[src/rtl/bp_stream_nbf_responder.sv]
// bp_stream_nbf_responder: packs uncached BedRock forward commands into NBF records, streams them to the host and returns reverse responses
// Header layout (LSB first): msg_type[3:0], subop[7:4], addr[paddr], size[3], payload.
module bp_stream_nbf_responder
  #(parameter int paddr_width_p = 40
   ,parameter int io_data_width_p = 64
   ,parameter int payload_width_p = 16
   ,parameter int stream_data_width_p = 32
   ,parameter int nbf_opcode_width_p = 8
   ,parameter int nbf_addr_width_p = paddr_width_p
   ,parameter int nbf_data_width_p = 64
   ,localparam int mem_header_width_lp = payload_width_p + 3 + paddr_width_p + 8
   )
  (input  logic                            clk_i
  ,input  logic                            reset_i
  ,input  logic [mem_header_width_lp-1:0]  mem_fwd_header_i
  ,input  logic                            mem_fwd_header_v_i
  ,output logic                            mem_fwd_header_ready_and_o
  ,input  logic                            mem_fwd_has_data_i
  ,input  logic [io_data_width_p-1:0]      mem_fwd_data_i
  ,input  logic                            mem_fwd_data_v_i
  ,output logic                            mem_fwd_data_ready_and_o
  ,input  logic                            mem_fwd_last_i
  ,output logic [mem_header_width_lp-1:0]  mem_rev_header_o
  ,output logic                            mem_rev_header_v_o
  ,input  logic                            mem_rev_header_ready_and_i
  ,output logic                            mem_rev_has_data_o
  ,output logic [io_data_width_p-1:0]      mem_rev_data_o
  ,output logic                            mem_rev_data_v_o
  ,input  logic                            mem_rev_data_ready_and_i
  ,output logic                            mem_rev_last_o
  ,output logic                            stream_v_o
  ,input  logic                            stream_ready_and_i
  ,output logic [stream_data_width_p-1:0]  stream_data_o
  ,input  logic                            stream_v_i
  ,output logic                            stream_ready_o
  ,input  logic [stream_data_width_p-1:0]  stream_data_i
  );

   localparam int rec_w = nbf_opcode_width_p + nbf_addr_width_p + nbf_data_width_p;
   localparam int nbf_num_flits_lp = (rec_w + stream_data_width_p - 1) / stream_data_width_p;
   localparam int rd_num_flits_lp = (nbf_data_width_p + stream_data_width_p - 1) / stream_data_width_p;
   localparam int pad_w = nbf_num_flits_lp * stream_data_width_p;
   localparam int rd_w = rd_num_flits_lp * stream_data_width_p;
   localparam int cw = nbf_num_flits_lp > 1 ? $clog2(nbf_num_flits_lp) : 1;
   localparam int rcw = rd_num_flits_lp > 1 ? $clog2(rd_num_flits_lp) : 1;
   localparam logic [cw-1:0] flit_last = cw'(nbf_num_flits_lp - 1);
   localparam logic [rcw-1:0] rd_last = rcw'(rd_num_flits_lp - 1);

   typedef enum logic [1:0] {READY, SEND, RD_WAIT, RESP} state_e;

   state_e state, state_n;
   logic [cw-1:0] cnt;
   logic [rcw-1:0] rcnt;
   logic h_done, d_done, rd_r, accept, rd_n, wr_n, unused;
   logic [1:0] s_r, s_n;
   logic [2:0] size;
   logic [nbf_opcode_width_p-1:0] op_n;
   logic [nbf_data_width_p-1:0] d_in, wdata;
   logic [mem_header_width_lp-1:0] hdr_r;
   logic [rec_w-1:0] rec_r, rec_n;
   logic [nbf_num_flits_lp-1:0][stream_data_width_p-1:0] flits;
   logic [rd_num_flits_lp-1:0][stream_data_width_p-1:0] rdata;
   logic [rd_w-1:0] rd_flat;
   logic [io_data_width_p-1:0] rep;

   assign unused = mem_fwd_last_i;

   // Build the NBF record from the command currently offered on the forward port
   always_comb begin
      size  = mem_fwd_header_i[8+paddr_width_p +: 3];
      s_n   = size > 3'd3 ? 2'd3 : size[1:0];
      rd_n  = mem_fwd_header_i[3:0] == 4'd2;
      wr_n  = mem_fwd_header_i[3:0] == 4'd3;
      op_n  = rd_n ? nbf_opcode_width_p'({3'b100, s_n})
            : wr_n ? nbf_opcode_width_p'(s_n)
            : nbf_opcode_width_p'(8'hFE);
      d_in  = (mem_fwd_has_data_i & ~rd_n) ? mem_fwd_data_i[nbf_data_width_p-1:0] : '0;
      wdata = s_n == 2'd0 ? nbf_data_width_p'(d_in[7:0])
            : s_n == 2'd1 ? nbf_data_width_p'(d_in[15:0])
            : s_n == 2'd2 ? nbf_data_width_p'(d_in[31:0])
            : d_in;
      rec_n = {op_n, nbf_addr_width_p'(mem_fwd_header_i[8 +: paddr_width_p]), wdata};
   end

   // Next state and handshake outputs; every output defaults low
   always_comb begin
      state_n            = state;
      accept             = 1'b0;
      stream_v_o         = 1'b0;
      stream_ready_o     = 1'b0;
      mem_rev_header_v_o = 1'b0;
      mem_rev_data_v_o   = 1'b0;
      case (state)
         READY: begin
            accept  = mem_fwd_header_v_i & (~mem_fwd_has_data_i | mem_fwd_data_v_i);
            state_n = accept ? SEND : READY;
         end
         SEND: begin
            stream_v_o = 1'b1;
            state_n    = (stream_ready_and_i && cnt == flit_last) ? (rd_r ? RD_WAIT : RESP) : SEND;
         end
         RD_WAIT: begin
            stream_ready_o = 1'b1;
            state_n        = (stream_v_i && rcnt == rd_last) ? RESP : RD_WAIT;
         end
         default: begin
            mem_rev_header_v_o = ~h_done;
            mem_rev_data_v_o   = rd_r & ~d_done;
            state_n = ((h_done | mem_rev_header_ready_and_i)
                       & (~rd_r | d_done | mem_rev_data_ready_and_i)) ? READY : RESP;
         end
      endcase
   end

   assign mem_fwd_header_ready_and_o = accept;
   assign mem_fwd_data_ready_and_o   = accept;

   assign flits   = pad_w'(rec_r);
   assign rd_flat = rdata;
   assign rep = s_r == 2'd0 ? {(io_data_width_p/8){rd_flat[7:0]}}
              : s_r == 2'd1 ? {(io_data_width_p/16){rd_flat[15:0]}}
              : s_r == 2'd2 ? {(io_data_width_p/32){rd_flat[31:0]}}
              : {(io_data_width_p/64){rd_flat[63:0]}};

   assign stream_data_o      = state == SEND ? flits[cnt] : '0;
   assign mem_rev_header_o   = state == RESP ? hdr_r : '0;
   assign mem_rev_has_data_o = state == RESP & rd_r;
   assign mem_rev_data_o     = (state == RESP & rd_r) ? rep : '0;
   assign mem_rev_last_o     = mem_rev_data_v_o;

   // State, flit counters and response completion flags
   always_ff @(posedge clk_i) begin
      if (reset_i) begin
         state  <= READY;
         cnt    <= '0;
         rcnt   <= '0;
         h_done <= 1'b0;
         d_done <= 1'b0;
      end else begin
         state  <= state_n;
         cnt    <= accept ? '0 : cnt + cw'(stream_v_o & stream_ready_and_i);
         rcnt   <= accept ? '0 : rcnt + rcw'(stream_ready_o & stream_v_i);
         h_done <= ~accept & (h_done | (mem_rev_header_v_o & mem_rev_header_ready_and_i));
         d_done <= ~accept & (d_done | (mem_rev_data_v_o & mem_rev_data_ready_and_i));
      end
   end

   // Command capture and inbound read-data capture
   always_ff @(posedge clk_i) begin
      if (accept) begin
         hdr_r <= mem_fwd_header_i;
         rec_r <= rec_n;
         rd_r  <= rd_n;
         s_r   <= s_n;
      end
      if (stream_ready_o & stream_v_i)
         rdata[rcnt] <= stream_data_i;
   end

endmodule
[config.mk]
export PLATFORM = asap7
export DESIGN_NAME = bp_stream_nbf_responder
export DESIGN_NICKNAME = d
export VERILOG_FILES = /design/src/rtl/bp_stream_nbf_responder.sv
export SDC_FILE = /design/constraint.sdc
export NUM_CORES = 1
export LEC_CHECK = 0
export ABC_AREA = 1
export BUFFER_PORTS_ARGS = -buffer_cell BUFx4_ASAP7_75t_R
export CAP_MARGIN = 20
export CELL_PAD_IN_SITES_DETAIL_PLACEMENT = 0
export CELL_PAD_IN_SITES_GLOBAL_PLACEMENT = 1
export CORE_ASPECT_RATIO = 1.4
export CORE_MARGIN = 1.2
export CORE_UTILIZATION = 44
export CORNER = WC
export CTS_CLUSTER_SIZE = 14
export DETAILED_ROUTE_END_ITERATION = 6
export PLACE_DENSITY_LB_ADDON = 0.1
export SYNTH_ARGS = -nofsm -noshare
export SYNTH_HDL_FRONTEND = slang
export SYNTH_SLANG_ARGS = --single-unit
[constraint.sdc]
# times in ps, capacitances in fF
create_clock -name clk_i -period 1330 [get_ports clk_i]
set_input_delay 399 -clock clk_i [delete_from_list [all_inputs] [get_ports clk_i]]
set_output_delay 399 -clock clk_i [all_outputs]
set_load 2 [all_outputs]
## Word level (Yosys, flattened, before mapping)

Cells that the tools add are included.

- Memories kept: 0
- Input port bits: 173
- Memory bits (writable): 0
- Logic and storage cells: 93
- Bits in latches: 0
- Memory bits (read-only): 0
- Bits in registers: 253

- Bitwise logic cells: 24
- $lt $le $gt $ge: 4
- Reduce and logical (&&, ||, !) cells: 10
- Shift-type cells: 0
- Eq/ne operators: 10
- $mul: 0
- Add/sub/neg operators: 2
- Muxes and demuxes: 28
- Div/mod/pow operators: 0

Operator list:

| operator | count |
|---|---|
| 64-bit two-way mux | 5 |
| 32-bit two-way mux | 3 |
| 67-bit two-way mux | 1 |
| 32-bit binary-select mux with 2-bit select | 1 |
| 64-bit bitwise mux | 1 |
| 32-bit demux with 1-bit select | 1 |
| 16-bit two-way mux | 1 |
| 8-bit two-way mux | 2 |
| 1-bit AND | 11 |
| 2-bit == test, second input constant | 5 |
| 4-bit by 2-bit == test with 1-bit output, second input constant | 2 |
| 1-bit two-way mux | 8 |
| 2-bit two-way mux | 4 |
| 1-bit NOT | 7 |
| 2-bit by 1-bit == test with 1-bit output, second input constant | 3 |
| 2-bit logical NOT | 3 |
| 1-bit OR | 6 |
| 2-bit one-hot mux with 3 select lines | 1 |
| 2-bit OR reduction | 2 |
| 4-bit OR reduction | 1 |
| 3-bit by 2-bit greater-than comparator with 1-bit output, second input constant | 1 |
| 1-bit logical AND | 3 |
| 2-bit by 3-bit less-than comparator with 1-bit output, second input constant | 1 |
| 3-bit OR reduction | 1 |
| 4 further kinds | 4 |

## Longest topological paths before layout

Gate-level depths: netlist of run 1.

- Word-level depth: 6
- Depth in mapped cells: 7

## Worst setup path before layout of run 1

No wires, ideal clock.

- Kind: input -> output
- Start point: input mem_fwd_header_v_i
- End point: output mem_fwd_header_ready_and_o
- Data required time: 931.0 ps
- Stages on the path: 6
- Path buffers: 2
- Path slack: 342.1 ps
- Arrival: 588.9 ps
- Cells stage by stage: INVx1 > AOI21x1 > NAND2x2 > INVx2 > BUFx3 > BUFx2

- Word-level cells in the longest chain between the ends: 2

Ends and longest elaborated chain:

| what | RTL line | source |
|---|---|---|
| from (decl) | 16 | `,input logic mem_fwd_header_v_i` |
| 1-bit AND | 95 | `accept = mem_fwd_header_v_i & (~mem_fwd_has_data_i \| mem_fwd_data_v_i);` |
| 1-bit two-way mux | 93 | `case (state)` |
| to (decl) | 17 | `,output logic mem_fwd_header_ready_and_o` |

No other way between the ends.

## Worst setup path after layout of run 1

- Start point: register cnt[0]
- End point: output stream_data_o[10]

- Word-level cells in the longest chain between the ends: 3

Ends and longest elaborated chain:

| what | RTL line | source |
|---|---|---|
| from (decl) | 52 | `logic [cw-1:0] cnt;` |
| from (signal assigned) | 141 | `cnt <= accept ? '0 : cnt + cw'(stream_v_o & stream_ready_and_i);` |
| 32-bit binary-select mux with 2-bit select | 125 | `assign stream_data_o = state == SEND ? flits[cnt] : '0;` |
| 32-bit two-way mux (not written as such) | 125 |  |
| 32-bit two-way mux | 125 |  |
| to (decl) | 33 | `,output logic [stream_data_width_p-1:0] stream_data_o` |

No other way between the ends. The select of a mux whose other input is x is not followed.

==> impl_metrics.env, run 1 <==
export IMPL_hp_class="register to register"
export IMPL_crit_fanout=35
export IMPL_synth_simple_area_share=0.211
export IMPL_port_buffers=342
export IMPL_syn_nets=1515
export IMPL_worstMarginPinSlew_ps=273
export IMPL_post_cts_setup_buffers=0
export IMPL_seq_area_um2=61.0
export IMPL_relSlewSlack=0.147
export IMPL_grt_pass1_wl_mm=6.37
export IMPL_drv_cap=0
export IMPL_yosys_warnings=1
export IMPL_cts_root_buf="BUFx8"
export IMPL_grt_pass1_vias=11600
export IMPL_irDropWorstVdd_uv=1560
export IMPL_critPathMaxStageDelay_ps=175
export IMPL_fill_cells=2071
export IMPL_p_total_uw=385
export IMPL_tns_ps=0
export IMPL_final_cell_mix="BUFx4, AO21x1, DFFHQNx1"
export IMPL_power_switching_uw=101
export IMPL_coreArea_um2=359
export IMPL_synthCells=1342
export IMPL_die_w_um=18.5
export IMPL_final_nets=1786
export IMPL_synthXorXnorAreaFrac=0.00100
export IMPL_slowest_stage="DFFHQNx2"
export IMPL_dieArea_um2=462
export IMPL_cts_tree="built"
export IMPL_clkTransAtPathRegs_ps=18
export IMPL_dpl_cell_area_um2=192
export IMPL_ant_nets=0
export IMPL_min_period_ps=1170
export IMPL_crit_arrival_ps=771
export IMPL_hp_start="rec_r[1]"
export IMPL_clock_path_buffers=3
export IMPL_num_rows=83
export IMPL_syn_area_per_cell_um2=0.119
export IMPL_timing_fmax_ghz=0.855
export IMPL_min_to="rec_r[1]"
export IMPL_ys_ff_latch=209
export IMPL_worst_setup_path_end_kind="output pin"
export IMPL_combPwrFrac=0.194
export IMPL_critPathKind="register to output pin"
export IMPL_fp_dieH_um=25.0
export IMPL_synth_comb_area_leader="compound AO/OA/AOI/OAI gates"
export IMPL_yosysSeqAreaShare=0.381
export IMPL_rr_startpoint="state[0]"
export IMPL_synthAdderAreaFrac=0
export IMPL_dr_pass1_iters=4
export IMPL_finalSetupViolCount=0
export IMPL_area_growth_pct=23.8
export IMPL_ff2ff_path_depth=6
export IMPL_p_sw_frac=0.263
export IMPL_period_share=0.879
export IMPL_cts_resized=0
export IMPL_reg2reg_setup_slack_ps=699
export IMPL_viasPerCell=6.83
export IMPL_finClkSkew_ps=10.9
export IMPL_clock_latency_ps=122
export IMPL_multi_input_area_um2=82.2
export IMPL_r2r_end="rec_r[60]"
export IMPL_status="finished, final reports clean"
export IMPL_layout_commonest_cell="BUFx4"
export IMPL_cts_hold_buffers=0
export IMPL_grt_max_degree=85
export IMPL_io_pins=344
export IMPL_routedWlPerCell_um=2.37
export IMPL_grt_usage=0.108
export IMPL_hpwlAfterDp_mm=3.10
export IMPL_numCtsBuffers=18
export IMPL_synth_compound_area_frac=0.302
export IMPL_hold_violations=0
export IMPL_p_seq_frac=0.462
export IMPL_grt_setup_unrepaired="no"
export IMPL_crit_required_ps=931
export IMPL_drc_errors=0
export IMPL_p_int_uw=281
export IMPL_grt_overflow_total=0
export IMPL_numClockSinks=209
export IMPL_stdcell_area_um2=198
export IMPL_antenna_cells=0
export IMPL_slew_viol_final=0
export IMPL_start_kind="register"
export IMPL_cts_max_level=1
export IMPL_cp_cell_sequence="INVx3 -> NOR2x2 -> INVx1 -> OA21x2 -> AOI21x1 -> BUFx4"
export IMPL_place_congestion=0.566
export IMPL_wl_mm=4.24
export IMPL_power_share_clock=0.344
export IMPL_synth_cell_types=29
export IMPL_drt_iter0_markers=194
export IMPL_whs_path_depth=1
export IMPL_vias=12200
export IMPL_drive_gt1_frac=0.362
export IMPL_start_util=0.445
export IMPL_leakage_uw=3.08
export IMPL_synth_area_um2=160
export IMPL_cp_startpoint="cnt[0]"
export IMPL_p_per_area_nw_per_um2=1940
==> metal layers <==
| metal | up-vias | routed length (µm) | GRT usage | part of all wire |
|---|---|---|---|---|
| M3 | 697 | 1940 | 0.210 | 0.46 |
| M4 | 189 | 514 | 0.0541 | 0.12 |
| M6 | 0 | 0 | 0 | 0 |
| M7 | - | 0 | 0 | 0 |
| M2 | 6449 | 1570 | 0.232 | 0.37 |
| M1 | 4890 | - | - | - |
| M5 | 0 | 217 | 0.0330 | 0.051 |
==> synth_stat cells, drive strengths merged <==
cell type | n | area share
DFFHQN | 209 | 0.38
NOR3 | 2 | 0.0020
OAI21 | 61 | 0.044
INV | 171 | 0.047
AOI21 | 50 | 0.036
NAND2 | 127 | 0.070
NAND3 | 3 | 0.0046
BUF | 103 | 0.058
AOI22 | 1 | 0.00091
XOR2 | 1 | 0.0010
AND2 | 79 | 0.044
AO21 | 252 | 0.14
OR3 | 1 | 0.00055
AO22 | 18 | 0.015
OAI22 | 8 | 0.0073
OA21 | 92 | 0.059
AND3 | 71 | 0.039
NOR2 | 93 | 0.052
==> flip-flops by register name (all words and copies together) (netlist names) <==
signal	flops
rcnt	1
rec_r	68
cnt	2
h_done	1
rd_r	1
hdr_r	67
s_r	2
state	2
rd_flat	64
d_done	1
==> per-stage QoR <==
step                      hold WS, ps   util  std cells  worst slack (ps)
after floorplan                  73.3      -       1342               342
final                            76.7  0.552       1791               160
after CTS                        76.1  0.552       1791               161
after global placement           75.3  0.533       1759               245
after detailed placement         76.0  0.533       1759               246
after global routing             78.7  0.552       1791               124
==> how the worst max path moves through the flow <==
| stage | endpoint | slack [ps] | cells past startpoint |
|---|---|---|---|
| detailed placement | mem_fwd_header_ready_and_o | 246 | 6 |
| CTS | stream_data_o[11] | 161 | 6 |
| global route | stream_data_o[10] | 124 | 6 |
| floorplan | mem_fwd_header_ready_and_o | 342 | 6 |
| finish | stream_data_o[10] | 160 | 6 |
| global placement | mem_fwd_header_ready_and_o | 245 | 6 |
==> power groups by stage <==
stage	Sequential, µW	Clock (µW)	Combinational (µW)
after floorplan	179	0	57.1
after CTS	178	134	75.1
after detailed placement	182	0	74.7
after global routing	179	139	78.8
after global placement	182	0	74.4
final	178	133	74.6
==> layout make-up <==
class	instances	area share
tap	166	0.0244
sequential	209	0.308
multi-input combinational	859	0.415
clock buffer	32	0.0333
inverter	171	0.0385
timing repair buffer	354	0.181
==> critical path, delay by kind of cell (launching register included) <==
kind            cells  cell delay [ps]
compound gates      2               67
buf+inv             3              253
flops               1              175
simple gates        1              133
==> logic make-up (layout without fill, tap and decap cells) <==
logic type | count (synthesis) | after routing
compound gates | 482 | 482
simple gates | 376 | 376
buf+inv | 274 | 557
flops | 209 | 209
xor+xnor | 1 | 1
(Power assumes the default switching activity.)
==> inputs of run 2 (changes only) <==
--- a/config.mk
+++ b/config.mk
@@ -17,6 +17,7 @@
 export CTS_CLUSTER_SIZE = 14
 export DETAILED_ROUTE_END_ITERATION = 6
 export PLACE_DENSITY_LB_ADDON = 0.1
+export REMOVE_ABC_BUFFERS = 1
 export SYNTH_ARGS = -nofsm -noshare
 export SYNTH_HDL_FRONTEND = slang
 export SYNTH_SLANG_ARGS = --single-unit
==> run 2 against run 1 <==
Power decreased by 1.3%. First-iteration DRC count fell by 9.8%. Global-route usage fell by 0.10 points. Die area stayed put. Via count shrank 0.68%. Combinational power fell by 0.9%. Sequential share of layout area about the same. Design area hardly changed. Hold slack worse by 0.35 ps. Highest routed layer unchanged.
==> impl_metrics.env, run 2 (same netlist as run 1, synthesis figures left out) <==
export IMPL_status="finished, final reports clean"
export IMPL_hpwlAfterDp_mm=2.97
export IMPL_cts_tree="built"
export IMPL_wl_mm=4.18
export IMPL_top_register="rec_r"
export IMPL_grt_pass1_vias=11500
export IMPL_numCtsBuffers=18
export IMPL_drc_errors=0
export IMPL_leakage_uw=3.08
export IMPL_final_nets=1790
export IMPL_combPwrFrac=0.194
export IMPL_area_growth_pct=23.8
export IMPL_ff2ff_path_depth=6
export IMPL_fp_dieH_um=25.0
export IMPL_min_period_ps=1098
export IMPL_period_share=0.826
export IMPL_p_per_area_nw_per_um2=1920
export IMPL_drive_gt1_frac=0.362
export IMPL_post_cts_setup_buffers=0
export IMPL_p_sw_frac=0.260
export IMPL_slew_viol_final=0
export IMPL_grt_setup_unrepaired="no"
export IMPL_start_kind="register"
export IMPL_start_util=0.445
export IMPL_irDropWorstVdd_uv=1230
export IMPL_antenna_cells=0
export IMPL_crit_required_ps=931
export IMPL_relSlewSlack=0.150
export IMPL_clkTransAtPathRegs_ps=18
export IMPL_io_pins=344
export IMPL_finClkSkew_ps=11.7
export IMPL_worst_setup_path_end_kind="output pin"
export IMPL_hp_class="register to register"
export IMPL_dr_pass1_iters=4
export IMPL_whs_path_depth=1
export IMPL_cts_resized=0
export IMPL_clock_path_buffers=3
export IMPL_ant_nets=0
export IMPL_coreArea_um2=359
export IMPL_cts_root_buf="BUFx8"
export IMPL_dieArea_um2=462
export IMPL_final_cell_mix="BUFx4, AO21x1, DFFHQNx1"
export IMPL_grt_pass1_wl_mm=6.31
export IMPL_p_seq_frac=0.468
export IMPL_worstMarginPinSlew_ps=272
export IMPL_num_rows=83
export IMPL_grt_usage=0.107
export IMPL_power_share_clock=0.338
export IMPL_drv_cap=0
export IMPL_routedWlPerCell_um=2.33
export IMPL_p_int_uw=278
export IMPL_p_total_uw=380
export IMPL_port_buffers=342
export IMPL_setup_slack_ps=232
export IMPL_place_congestion=0.549
export IMPL_vias=12100
export IMPL_drt_iter0_markers=175
export IMPL_hold_violations=0
export IMPL_cts_hold_buffers=0
export IMPL_grt_overflow_total=0
export IMPL_crit_arrival_ps=699
export IMPL_critPathKind="register to output pin"
export IMPL_die_w_um=18.5
export IMPL_timing_fmax_ghz=0.911
export IMPL_crit_fanout=31
export IMPL_numClockSinks=209
export IMPL_largest_reg_flops=68
export IMPL_grt_max_degree=85
export IMPL_viasPerCell=6.78
export IMPL_dp_slack_ps=261
export IMPL_clock_latency_ps=123
export IMPL_cts_max_level=1
export IMPL_power_switching_uw=98.8
export IMPL_finalSetupViolCount=0
export IMPL_layout_commonest_cell="BUFx4"
run 2: changes by cell type in the layout (fill, tap and decap cells not counted):
cell | previous run | this run
BUFx2 | 21 | 18
BUFx3 | 1 | 4
BUFx5 | 3 | 2
run 2: final cells by class:
type                       instances  area, µm²
clock buffer                      27       6.24
sequential                       209       61.0
inverter                         171       7.64
tap                              166       4.84
timing repair buffer             358       36.2
multi-input combinational        859       82.2
fill                            2102        161
run 2: power by group through the flow:
stage / Combinational (µW) / Sequential (µW) / Clock, µW
floorplan: 52.9 / 181 / 0
global placement: 73.7 / 182 / 0
detailed placement: 74.3 / 182 / 0
CTS: 74.6 / 178 / 130
global route: 78.2 / 178 / 135
finish: 73.9 / 178 / 128
run 2: metal layers:
layer	share of wire	GRT usage	routed length, µm
M5	0.060	0.0407	252
M2	0.37	0.228	1530
M7	0	0	0
M4	0.14	0.0619	584
M3	0.43	0.197	1810
M6	0	0	0
run 2: final timing paths:
check / startpoint / endpoint / slack, ps
hold reg to reg: rec_r[1] / rec_r[1] / 76
hold / removal: rec_r[1] / rec_r[1] / 76
setup reg to reg: state[0] / rec_r[6] / 718
setup / recovery: s_r[1] / mem_rev_data_o[39] / 232
run 2: critical path: stages, from the launching register on:
cell and delay, ps:
DFFHQNx2 176, NOR2x1 52, BUFx3 74, INVx2 116, OA21x2 65, OA21x2 32
BUFx4 37
run 2: stage by stage:
| stage | cells | area, µm² | setup TNS [ps] | hold WS (ps) | util |
|---|---|---|---|---|---|
| finish | 1790 | 198 | 0 | 76.3 | 0.551 |
| global route | 1790 | 198 | 0 | 77.9 | 0.551 |
| CTS | 1790 | 198 | 0 | 76.1 | 0.551 |
| detailed placement | 1763 | 192 | 0 | 76.0 | 0.534 |
| global placement | 1763 | 192 | 0 | 74.9 | 0.534 |
| floorplan | 1239 | 151 | -22745 | 73.4 | - |
